===== src/rtl/proc_pkg.sv =====
// Shared opcode and FSM state encodings for the PC/branch resolution logic.
package proc_pkg;

    localparam logic [1:0] OP_SEQ = 2'b00;
    localparam logic [1:0] OP_BEQ = 2'b01;
    localparam logic [1:0] OP_BNE = 2'b10;
    localparam logic [1:0] OP_JMP = 2'b11;

    typedef enum logic [1:0] {
        StIdle   = 2'b00,
        StCmp    = 2'b01,
        StUpdate = 2'b10
    } state_t;

    function automatic logic is_branch(input logic [1:0] op);
        return (op == OP_BEQ) || (op == OP_BNE);
    endfunction

endpackage


===== src/rtl/next_pc_calc.sv =====
// Combinational next-PC arithmetic: sequential, PC-relative branch and region jump.
module next_pc_calc
    import proc_pkg::*;
(
    input  logic [15:0] pc,
    input  logic [1:0]  op,
    input  logic [11:0] imm,
    input  logic        taken,
    output logic [15:0] next_pc
);

    logic [15:0] seq_pc;
    logic [15:0] br_off;

    assign seq_pc = pc + 16'd2;
    // Word offset: sign-extend and scale to bytes.
    assign br_off = {{3{imm[11]}}, imm, 1'b0};

    always_comb begin
        next_pc = seq_pc;
        if (op == OP_JMP) begin
            next_pc = {pc[15:13], imm, 1'b0};
        end else if (is_branch(op) && taken) begin
            next_pc = seq_pc + br_off;
        end
    end

endmodule


===== src/rtl/pc_branch_unit.sv =====
// Program counter with a small FSM that resolves one sequential/branch/jump request at a time.
module pc_branch_unit
    import proc_pkg::*;
#(
    parameter logic [15:0] RESET_PC = 16'h0000
) (
    input  logic        CLK,
    input  logic        rst_n,
    input  logic        start,
    input  logic [1:0]  op,
    input  logic [11:0] imm,
    input  logic        R,
    output logic        cmpeq,
    output logic        cmpne,
    output logic [15:0] pc,
    output logic        busy,
    output logic        done,
    output logic        taken
);

    state_t      state_q, state_d;
    logic [1:0]  op_q;
    logic [11:0] imm_q;
    logic        r_q;
    logic [15:0] pc_q;
    logic        taken_q;
    logic        done_q;
    logic        take;
    logic [15:0] next_pc;

    always_comb begin
        state_d = state_q;
        case (state_q)
            StIdle:   if (start) state_d = is_branch(op) ? StCmp : StUpdate;
            StCmp:    state_d = StUpdate;
            StUpdate: state_d = StIdle;
            default:  state_d = StIdle;
        endcase
    end

    // r_q only matters for branches, and every branch passes through CMP first.
    assign take = (op_q == OP_JMP) || (is_branch(op_q) && r_q);

    next_pc_calc u_next_pc_calc (
        .pc      (pc_q),
        .op      (op_q),
        .imm     (imm_q),
        .taken   (take),
        .next_pc (next_pc)
    );

    always_ff @(posedge CLK or negedge rst_n) begin
        if (!rst_n) begin
            state_q <= StIdle;
            op_q    <= OP_SEQ;
            imm_q   <= '0;
            r_q     <= 1'b0;
            pc_q    <= RESET_PC;
            taken_q <= 1'b0;
            done_q  <= 1'b0;
        end else begin
            state_q <= state_d;
            done_q  <= (state_q == StUpdate);
            if (state_q == StIdle && start) begin
                op_q  <= op;
                imm_q <= imm;
            end
            if (state_q == StCmp) begin
                r_q <= R;
            end
            // The visible taken flag only moves together with pc and done.
            if (state_q == StUpdate) begin
                pc_q    <= next_pc;
                taken_q <= take;
            end
        end
    end

    assign cmpeq = (state_q == StCmp) && (op_q == OP_BEQ);
    assign cmpne = (state_q == StCmp) && (op_q == OP_BNE);
    assign busy  = (state_q != StIdle);
    assign done  = done_q;
    assign pc    = pc_q;
    assign taken = taken_q;

endmodule


===== config.mk =====
export PLATFORM = asap7
export DESIGN_NAME = pc_branch_unit
export DESIGN_NICKNAME = d
export VERILOG_FILES = /design/src/rtl/proc_pkg.sv /design/src/rtl/next_pc_calc.sv /design/src/rtl/pc_branch_unit.sv
export SDC_FILE = /design/constraint.sdc
export NUM_CORES = 1
export LEC_CHECK = 0
export BUFFER_PORTS_ARGS = -buffer_cell BUFx2_ASAP7_75t_R
export CAP_MARGIN = 20
export CORE_UTILIZATION = 25
export CORNER = TC
export DETAILED_ROUTE_END_ITERATION = 10
export HOLD_SLACK_MARGIN = 2.0
export PLACE_DENSITY_LB_ADDON = 0.15
export SLEW_MARGIN = 10
export SYNTH_ARGS = -nofsm -noshare
export SYNTH_HDL_FRONTEND = slang
export SYNTH_SLANG_ARGS = --single-unit

===== constraint.sdc =====
# times in ps, capacitances in fF
create_clock -name CLK -period 760 [get_ports CLK]
set_clock_uncertainty 5 [all_clocks]
set_input_delay 38 -clock CLK [delete_from_list [all_inputs] [get_ports CLK]]
set_output_delay 38 -clock CLK [all_outputs]
set_load 2 [all_outputs]

==> results of run 1 <==
## layout make-up
type | count | area share
Clock buffer | 5 | 0.00949
Clock inverter | 3 | 0.00461
Inverter | 40 | 0.0325
Multi-Input combinational cell | 270 | 0.557
Sequential cell | 34 | 0.240
Tap cell | 100 | 0.0542
Tie cell | 35 | 0.0285
Timing Repair Buffer | 54 | 0.0735
## worst max path at each step
stage	startpoint	end	slack (ps)	cells past startpoint
after floorplan	pc[2]	pc[11]	285	12
after global placement	pc[1]	pc[11]	209	10
after detailed placement	pc[1]	pc[11]	205	10
after CTS	pc[1]	pc[11]	200	10
after global routing	pc[1]	pc[11]	187	10
final	pc[1]	pc[11]	201	10
## metrics by stage
step	total power, µW	area [µm²]
detailed placement	389	51.8
floorplan	356	48.2
global placement	388	51.8
CTS	427	53.8
global route	443	53.8
finish	423	53.8
## cells in the mapped netlist, drive strengths merged, types with 2 or more instances
| cell type | number | share of area |
|---|---|---|
| INV | 40 | 0.037 |
| AO21 | 35 | 0.065 |
| DFFASRHQN | 34 | 0.28 |
| NOR2 | 30 | 0.056 |
| XNOR2 | 28 | 0.097 |
| BUF | 27 | 0.044 |
| OA21 | 18 | 0.039 |
| OR2 | 15 | 0.028 |
| OR3 | 15 | 0.028 |
| AND2 | 14 | 0.026 |
| AND3 | 13 | 0.024 |
| OA211 | 13 | 0.032 |
| OR4 | 13 | 0.028 |
| NAND2 | 10 | 0.019 |
| AOI21 | 9 | 0.022 |
| OAI21 | 9 | 0.022 |
| OAI22 | 8 | 0.025 |
| AND4 | 6 | 0.013 |
| MAJ | 5 | 0.014 |
| AO221 | 3 | 0.0094 |
| AO22 | 3 | 0.0084 |
| OA31 | 3 | 0.014 |
| XOR2 | 3 | 0.010 |
| AO32 | 2 | 0.0050 |
| AOI22 | 2 | 0.0062 |
| FA | 2 | 0.0087 |
| NAND3 | 2 | 0.0069 |
| OR5 | 2 | 0.0050 |
## cell families after synthesis
kind of cell               count (synthesis)  synth area share
xor gates and xnor gates                  31             0.107
and+or+nand+nor                          121             0.237
adders and majority gates                  7            0.0228
DFF                                       34             0.276
AOI/OAI and AO/OA                        111             0.274
other                                      2           0.00187
buffers and inverters                     67            0.0814
## metal layers
metal | vias to the layer above | part of all wire
M3 | 118 | 0.48
M4 | 31 | 0.057
M7 | - | 0
M5 | 0 | 0.024
M2 | 1983 | 0.44
M1 | 1381 | -
M6 | 0 | 0
## sequential cells by signal (all words and copies together), names as in the netlist
signal / count
done: 1
imm_q: 12
r_q: 1
op_q: 2
state_q: 2
pc: 15
taken: 1
## worst max-delay path, stage by stage, from the launching register on
cell	delay [ps]
DFFASRHQNx1	89
OR4x1	101
OR3x1	59
XNOR2x1	36
OR2x2	35
AO32x1	32
OR4x1	63
OR4x1	45
AO21x1	25
AOI21x1	14
OA31x2	29
## power by group through the flow
stage	Sequential [µW]	Clock, µW	Combinational [µW]
2_1_floorplan	91.0	0	265
3_3_place_gp	112	0	276
3_5_place_dp	112	0	277
4_1_cts	111	36.9	279
5_1_grt	114	38.9	291
6_report	110	35.8	277
==> results.py, run 1 <==
metrics = {
    "power_and_ir_drop": {
        "p_clk_frac": 0.085,
        "p_seq_frac": 0.261,
        "p_sw_uw": 193,
        "total_leakage_power_uw": 0.0361,
        "power.density_nw_per_um2": 7870,
        "intPower_uw": 230,
        "p_comb_frac": 0.654,
        "peakVddDrop_mv": 1.13,
        "switching_share": 0.456,
    },
    "clock_network": {
        "cts.path.max_buffers": 2,
        "cts_hold_buf": 16,
        "cts_root_buffer": "BUFx4",
        "cts_resized": 0,
        "clk_latency_ps": 59,
        "cts_buffers": 5,
        "cts.clk_slew.worst_paths_ps": 26,
        "cts-htree-levels": 2,
        "cts_sinks": 34,
        "postCtsSetupRepairBufs": 0,
        "cts_tree": "done",
    },
    "final_layout": {
        "regArea_um2": 12.9,
        "finalNetCount": 460,
        "final_core_util": 0.293,
        "layoutNonFillerInstCount": 541,
        "multiInputGateArea_um2": 30.0,
        "syn_to_final_growth_pct": 15.0,
        "final_common_cell": "BUFx2",
        "antenna_cells": 0,
        "fillCellCount": 898,
        "final_cell_mix": "BUFx2 (53), INVx1 (40), AO21x1 (35), DFFASRHQNx1 (34), TIEHIx1 (34)",
        "final_layout_size_suffix_gt1_frac": 0.370,
    },
    "grt": {
        "use_m3": 0.110,
        "grt_use_m2": 0.126,
        "grt_pass1_wl_mm": 1.69,
        "top_usage_layer": "M2",
        "grtUsageTotal": 0.0546,
        "grt_pass1_vias": 3312,
        "grt_overflow": 0,
        "grt_max_degree": 35,
        "use_m4": 0.0157,
    },
    "drt": {
        "drt_iter0_drc": 77,
        "drc": 0,
        "wl_per_cell_um": 2.01,
        "routed_wl_mm": 1.09,
        "wl_m2_um": 475,
        "drt.antenna.violating_nets": 0,
        "vias_per_cell": 6.49,
        "first_pass_iters": 4,
        "dr_wl_m4_um": 62,
        "m3_length_um": 526,
        "via_count": 3513,
    },
    "die": {
        "io_pins": 39,
        "rows": 50,
        "core_area_um2": 184,
        "die_y_um": 15.7,
        "start_util": 0.255,
        "fp.dieW_um": 15.7,
        "die-area_um2": 246,
    },
    "yosys": {
        "synth_ff_type": "DFFASRHQNx1",
        "synth_cell_types": 40,
        "yosys_warnings": 1,
        "syn_avg_cell_area_um2": 0.125,
        "synth-async-reset-ratio": 1.00,
        "syn_area_um2": 46.8,
        "ys_ff_latch": 34,
        "synthCells": 373,
        "ys_seq_area_frac": 0.276,
    },
    "critical_path": {
        "crit_arrival_ps": 596,
        "cp-end-kind": "register",
        "r2r_setup_slack_ps": 201,
        "criticalPathCategory": "reg -> reg",
        "r2r-end": "pc[11]",
        "cp-start-kind": "register",
        "path_max_fanout": 20,
        "timing.rr.start": "pc[1]",
        "reg2regPathDepth": 10,
        "required_ps": 797,
    },
    "sta": {
        "slew_violations": 0,
        "finalSetupTns_ps": 0,
        "max_freq_mhz": 1790,
        "hold_violations": 0,
        "fin_ws_ps": 201,
        "setup_viol": 0,
        "post-route-period-util": 0.735,
        "post-route-min-period_ps": 559,
        "rsz0062_at_grt": "no",
        "slew-limit-headroom": 0.481,
        "holdWs_ps": 7.50,
        "worstMarginPinSlew_ps": 166,
    },
    "worst_hold_path": {
        "worstHoldStart": "imm[0]",
        "hold_class": "in -> reg",
        "hold_end": "imm_q[0]",
        "hold_path_depth": 3,
    },
    "placed_design": {
        "placed_cells": 517,
        "portBuffers": 37,
        "routabilityCongestion": 0.518,
        "dp_hpwl_um": 801,
        "dp_slack_ps": 205,
    },
    "flow_run": {
        "cap_violations": 0,
    },
    "run_status": {
        "status": "finished, final reports clean",
    },
}
(Power assumes the default switching activity.)
==> run 2: changes to the inputs <==
- clock period: 760 -> 495 ps (I/O delays scaled with it)
==> run 2 against run 1 <==
Clock power is 90% higher. Count of clock-buffer cells in the layout grew 2. Die area unchanged. Non-clock buffer count increased by 46. Critical path type unchanged. Critical endpoint unchanged. Highest routed layer unchanged.
==> results.py, run 2 (synthesized netlist as in run 1, its figures left out) <==
metrics = {
    "drt": {
        "wl_m2_um": 495,
        "via_count": 3771,
        "drc": 0,
        "drt.antenna.violating_nets": 0,
        "wl_per_cell_um": 1.96,
        "dr_wl_m4_um": 60,
        "drt_iter0_drc": 82,
        "m3_length_um": 565,
        "top_layer_used": "M5",
        "vias_per_cell": 6.42,
        "first_pass_iters": 3,
        "routed_wl_mm": 1.15,
    },
    "sta": {
        "finalSetupTns_ps": 0,
        "slew_violations": 0,
        "setup_viol": 0,
        "post-route-period-util": 0.979,
        "worstMarginPinSlew_ps": 170,
        "holdWs_ps": 3.47,
        "max_freq_mhz": 2060,
        "hold_violations": 0,
        "slew-limit-headroom": 0.470,
        "post-route-min-period_ps": 485,
        "rsz0062_at_grt": "yes",
    },
    "die": {
        "rows": 50,
        "io_pins": 39,
        "core_area_um2": 184,
        "start_util": 0.255,
        "fp.dieW_um": 15.7,
        "die_y_um": 15.7,
        "die-area_um2": 246,
    },
    "critical_path": {
        "crit_arrival_ps": 522,
        "crit_family": "compound AO/OA/AOI/OAI gates",
        "path_max_fanout": 7,
        "crit_chain": "XNOR2x2 > FAx1 > BUFx3 > AOI22x1 > AO221x1 > AO211x2 > AO32x1 > OR4x2 > OR4x1 > AO21x1 > AOI21x1 > OA31x2",
        "crit_slowest_cell": "DFFASRHQNx1",
        "cp-end-kind": "register",
        "cp-start-kind": "register",
        "required_ps": 532,
        "slowest_delay_ps": 84,
        "criticalPathCategory": "reg -> reg",
        "crit_buf_inv": 1,
    },
    "clock_network": {
        "cts_root_buffer": "BUFx4",
        "cts.clk_slew.worst_paths_ps": 24,
        "clk_latency_ps": 58,
        "cts_buffers": 5,
        "cts.path.max_buffers": 2,
        "cts-htree-levels": 2,
        "cts_tree": "done",
        "cts_sinks": 34,
    },
    "final_layout": {
        "post-route-cell-area_um2": 57.9,
        "final_layout_size_suffix_gt1_frac": 0.431,
        "antenna_cells": 0,
        "final_core_util": 0.315,
        "largest_register_ffs": 15,
        "syn_to_final_growth_pct": 23.8,
        "finalNetCount": 506,
        "final_cell_mix": "BUFx2 (69), INVx1 (40), AO21x1 (35), DFFASRHQNx1 (34), TIEHIx1 (34)",
        "final_common_cell": "BUFx2",
    },
    "worst_hold_path": {
        "hold_class": "in -> async",
    },
    "run_status": {
        "status": "finished, final reports clean",
    },
    "power_and_ir_drop": {
        "intPower_uw": 403,
        "p_clk_frac": 0.096,
        "p_comb_frac": 0.690,
        "total_leakage_power_uw": 0.0420,
        "power.density_nw_per_um2": 12200,
        "p_sw_uw": 306,
        "peakVddDrop_mv": 2.15,
        "switching_share": 0.432,
        "p_seq_frac": 0.214,
    },
    "grt": {
        "grtUsageTotal": 0.0589,
        "grt_overflow": 0,
        "grt_pass1_vias": 3562,
        "grt_pass1_wl_mm": 1.82,
        "grt_max_degree": 35,
    },
    "flow_run": {
        "cap_violations": 0,
    },
    "placed_design": {
        "routabilityCongestion": 0.526,
        "dp_hpwl_um": 851,
        "portBuffers": 37,
        "post_dp_cell_area_um2": 54.2,
    },
}
-- run 2: cell type report --
| type | count | area, µm² |
|---|---|---|
| inverter | 40 | 1.75 |
| timing repair buffer | 100 | 7.80 |
| fill | 936 | 126 |
| clock inverter | 1 | 0.0729 |
| clock buffer | 7 | 0.919 |
| multi-input combinational | 270 | 30.0 |
| sequential | 34 | 12.9 |
| tap | 100 | 2.92 |
| tie | 35 | 1.53 |
-- run 2: worst paths after layout --
check                      startpoint         to  slack [ps]  depth (start not counted)
max                             pc[1]     pc[11]          10                         12
min                             rst_n      pc[7]           3                          2
max reg2reg                     pc[1]     pc[11]          10                         12
min reg2reg                     pc[9]      pc[9]          62                          1
max in group asynchronous       rst_n     pc[12]         444                          2
min in group CLK              imm[11]  imm_q[11]          13                          4
-- run 2: stage by stage --
stage | std cells | setup WS [ps] | power [µW]
2_1_floorplan | 406 | 19.8 | 546
3_3_place_gp | 543 | -0.725 | 631
3_5_place_dp | 543 | -2.47 | 633
4_1_cts | 584 | 1.06 | 709
5_1_grt | 587 | -0.421 | 741
6_report | 587 | 10.4 | 709
-- run 2: per-layer routing --
metal	up-vias	track usage
M1	1472	-
M2	2142	0.135
M3	129	0.119
M4	28	0.0165
M5	0	0.0140
M6	0	0
M7	-	0
-- run 2: timing repair --
item	4_1_cts	5_1_grt
hold buffers	32	0
hold endpoints to repair	50	0
endpoints found under the setup margin	2	5
cloned	0	0
setup buffers	1	3
gates resized for setup	1	0
pin swaps	4	3
-- run 2: power groups by stage --
| stage | registers, µW | clock network [µW] | logic (µW) |
|---|---|---|---|
| after CTS | 152 | 69.9 | 487 |
| after detailed placement | 154 | 0 | 479 |
| after floorplan | 140 | 0 | 407 |
| after global routing | 155 | 72.7 | 513 |
| final | 152 | 68.1 | 489 |
| after global placement | 154 | 0 | 478 |
==> run 3: changes to the inputs <==
- PLACE_DENSITY_LB_ADDON: 0.15 -> not set
==> run 3 against run 2 <==
Utilization down 0.42 points. First-iteration DRC count rose by 13%. Worst hold slack improved by 0.088 ps. Die area unchanged. Non-clock buffer count fell by 10. Critical path type unchanged. Largest power group unchanged.
==> results.py, run 3 (synthesized netlist as in run 1, its figures left out) <==
metrics = {
    "placed_design": {
        "portBuffers": 37,
        "placed_cells": 531,
        "dp_hpwl_um": 779,
        "routabilityCongestion": 0.549,
        "dp_slack_ps": -0.174,
    },
    "clock_network": {
        "cts.path.max_buffers": 2,
        "clk_latency_ps": 56,
        "cts_tree": "done",
        "cts_buffers": 5,
        "cts_sinks": 34,
        "cts-htree-levels": 2,
        "cts_root_buffer": "BUFx4",
        "cts.clk_slew.worst_paths_ps": 23,
    },
    "final_layout": {
        "syn_to_final_growth_pct": 22.1,
        "final_core_util": 0.311,
        "fillCellCount": 908,
        "final_cell_mix": "BUFx2 (69), INVx1 (40), AO21x1 (35), DFFASRHQNx1 (34), TIEHIx1 (34)",
        "largest_register_ffs": 15,
        "final_layout_size_suffix_gt1_frac": 0.419,
        "final_common_cell": "BUFx2",
        "layoutNonFillerInstCount": 577,
        "finalNetCount": 496,
        "antenna_cells": 0,
    },
    "drt": {
        "drc": 0,
        "drt.antenna.violating_nets": 0,
        "first_pass_iters": 3,
        "via_count": 3721,
        "wl_per_cell_um": 1.79,
        "vias_per_cell": 6.45,
        "routed_wl_mm": 1.03,
        "drt_iter0_drc": 93,
    },
    "sta": {
        "slew-limit-headroom": 0.500,
        "post-route-min-period_ps": 483,
        "rsz0062_at_grt": "no",
        "slew_violations": 0,
        "max_freq_mhz": 2070,
        "hold_violations": 0,
        "post-route-period-util": 0.976,
        "worstMarginPinSlew_ps": 160,
        "fin_ws_ps": 11.7,
        "finalSetupTns_ps": 0,
        "holdWs_ps": 3.56,
        "setup_viol": 0,
    },
    "grt": {
        "grt_pass1_vias": 3505,
        "grtUsageTotal": 0.0517,
        "grt_pass1_wl_mm": 1.66,
        "grt_max_degree": 35,
        "grt_overflow": 0,
    },
    "die": {
        "die-area_um2": 246,
        "io_pins": 39,
        "die_y_um": 15.7,
        "fp.dieW_um": 15.7,
        "rows": 50,
        "start_util": 0.255,
        "core_area_um2": 184,
    },
    "critical_path": {
        "cp-end-kind": "register",
        "cp-start-kind": "register",
        "reg2regPathDepth": 12,
        "criticalPathCategory": "reg -> reg",
        "r2r-end": "pc[11]",
        "r2r_setup_slack_ps": 12,
        "required_ps": 530,
        "timing.rr.start": "pc[2]",
        "crit_arrival_ps": 518,
        "path_max_fanout": 10,
    },
    "run_status": {
        "status": "finished, final reports clean",
    },
    "power_and_ir_drop": {
        "power.density_nw_per_um2": 12000,
        "total_leakage_power_uw": 0.0410,
        "peakVddDrop_mv": 2.08,
    },
    "flow_run": {
        "cap_violations": 0,
    },
    "worst_hold_path": {
        "hold_class": "in -> async",
    },
}
==> run 3: cell types whose count changed in the layout (fill, tap and decap cells not counted), sizes merged <==
cell,delta
BUF,-10
==> run 3: layer usage <==
metal | vias up | share of wire | track usage | routed length (µm)
M2 | 2086 | 0.40 | 0.116 | 414
M1 | 1453 | - | - | -
M4 | 25 | 0.068 | 0.0138 | 70
M5 | 0 | 0.017 | 0.00917 | 18
M6 | 0 | 0 | 0 | 0
M3 | 157 | 0.51 | 0.110 | 527
M7 | - | 0 | 0 | 0
==> run 3: final cells by class <==
class | count | area (µm²) | share of cell area
repair buffers | 90 | 7.04 | 0.123
clock buffers | 7 | 0.889 | 0.0156
inverters | 40 | 1.75 | 0.0306
tie cells | 35 | 1.53 | 0.0268
flip-flops and latches | 34 | 12.9 | 0.226
multi-input cells | 270 | 30.0 | 0.525
well taps | 100 | 2.92 | 0.0511
clock inverters | 1 | 0.0875 | 0.00153
==> run 3: through the flow <==
stage | area (µm²) | power (µW)
after floorplan | 48.2 | 546
after global placement | 53.1 | 605
after detailed placement | 53.1 | 610
after CTS | 56.5 | 681
after global routing | 57.1 | 715
final | 57.1 | 686
==> run 3: timing repair <==
action | 4_1_cts | 5_1_grt
pin swaps | 0 | 4
setup endpoints to repair | 1 | 4
setup buffers | 1 | 5
gates resized for setup | 0 | 1
hold buffers | 32 | 0
endpoints found under the hold margin | 50 | 0
==> run 3: critical path: stages (launching register included) <==
cell and delay, ps:
DFFASRHQNx1 78, OR4x1 60, BUFx6f 31, BUFx6f 20, NAND3x1 15, AND4x1 36
NAND3x1 21, AND4x1 25, OR4x2 61, OR4x1 42, AO21x1 25, AOI21x1 14
OA31x2 29
==> run 3: worst max path at each step <==
stage / start / to / slack, ps / cells past startpoint
final: pc[2] / pc[11] / 12 / 12
after global routing: pc[2] / pc[11] / 0.6 / 12
after CTS: pc[2] / pc[11] / 0.7 / 11
after detailed placement: pc[1] / pc[11] / -0.2 / 11
after global placement: pc[1] / pc[11] / 9 / 11
after floorplan: pc[2] / pc[11] / 20 / 12
==> run 3: power breakdown <==
part | internal, µW | switching (µW)
clock | 34.4 | 30.4
combinational | 244 | 226
sequential | 111 | 40.4
total | 389 | 297
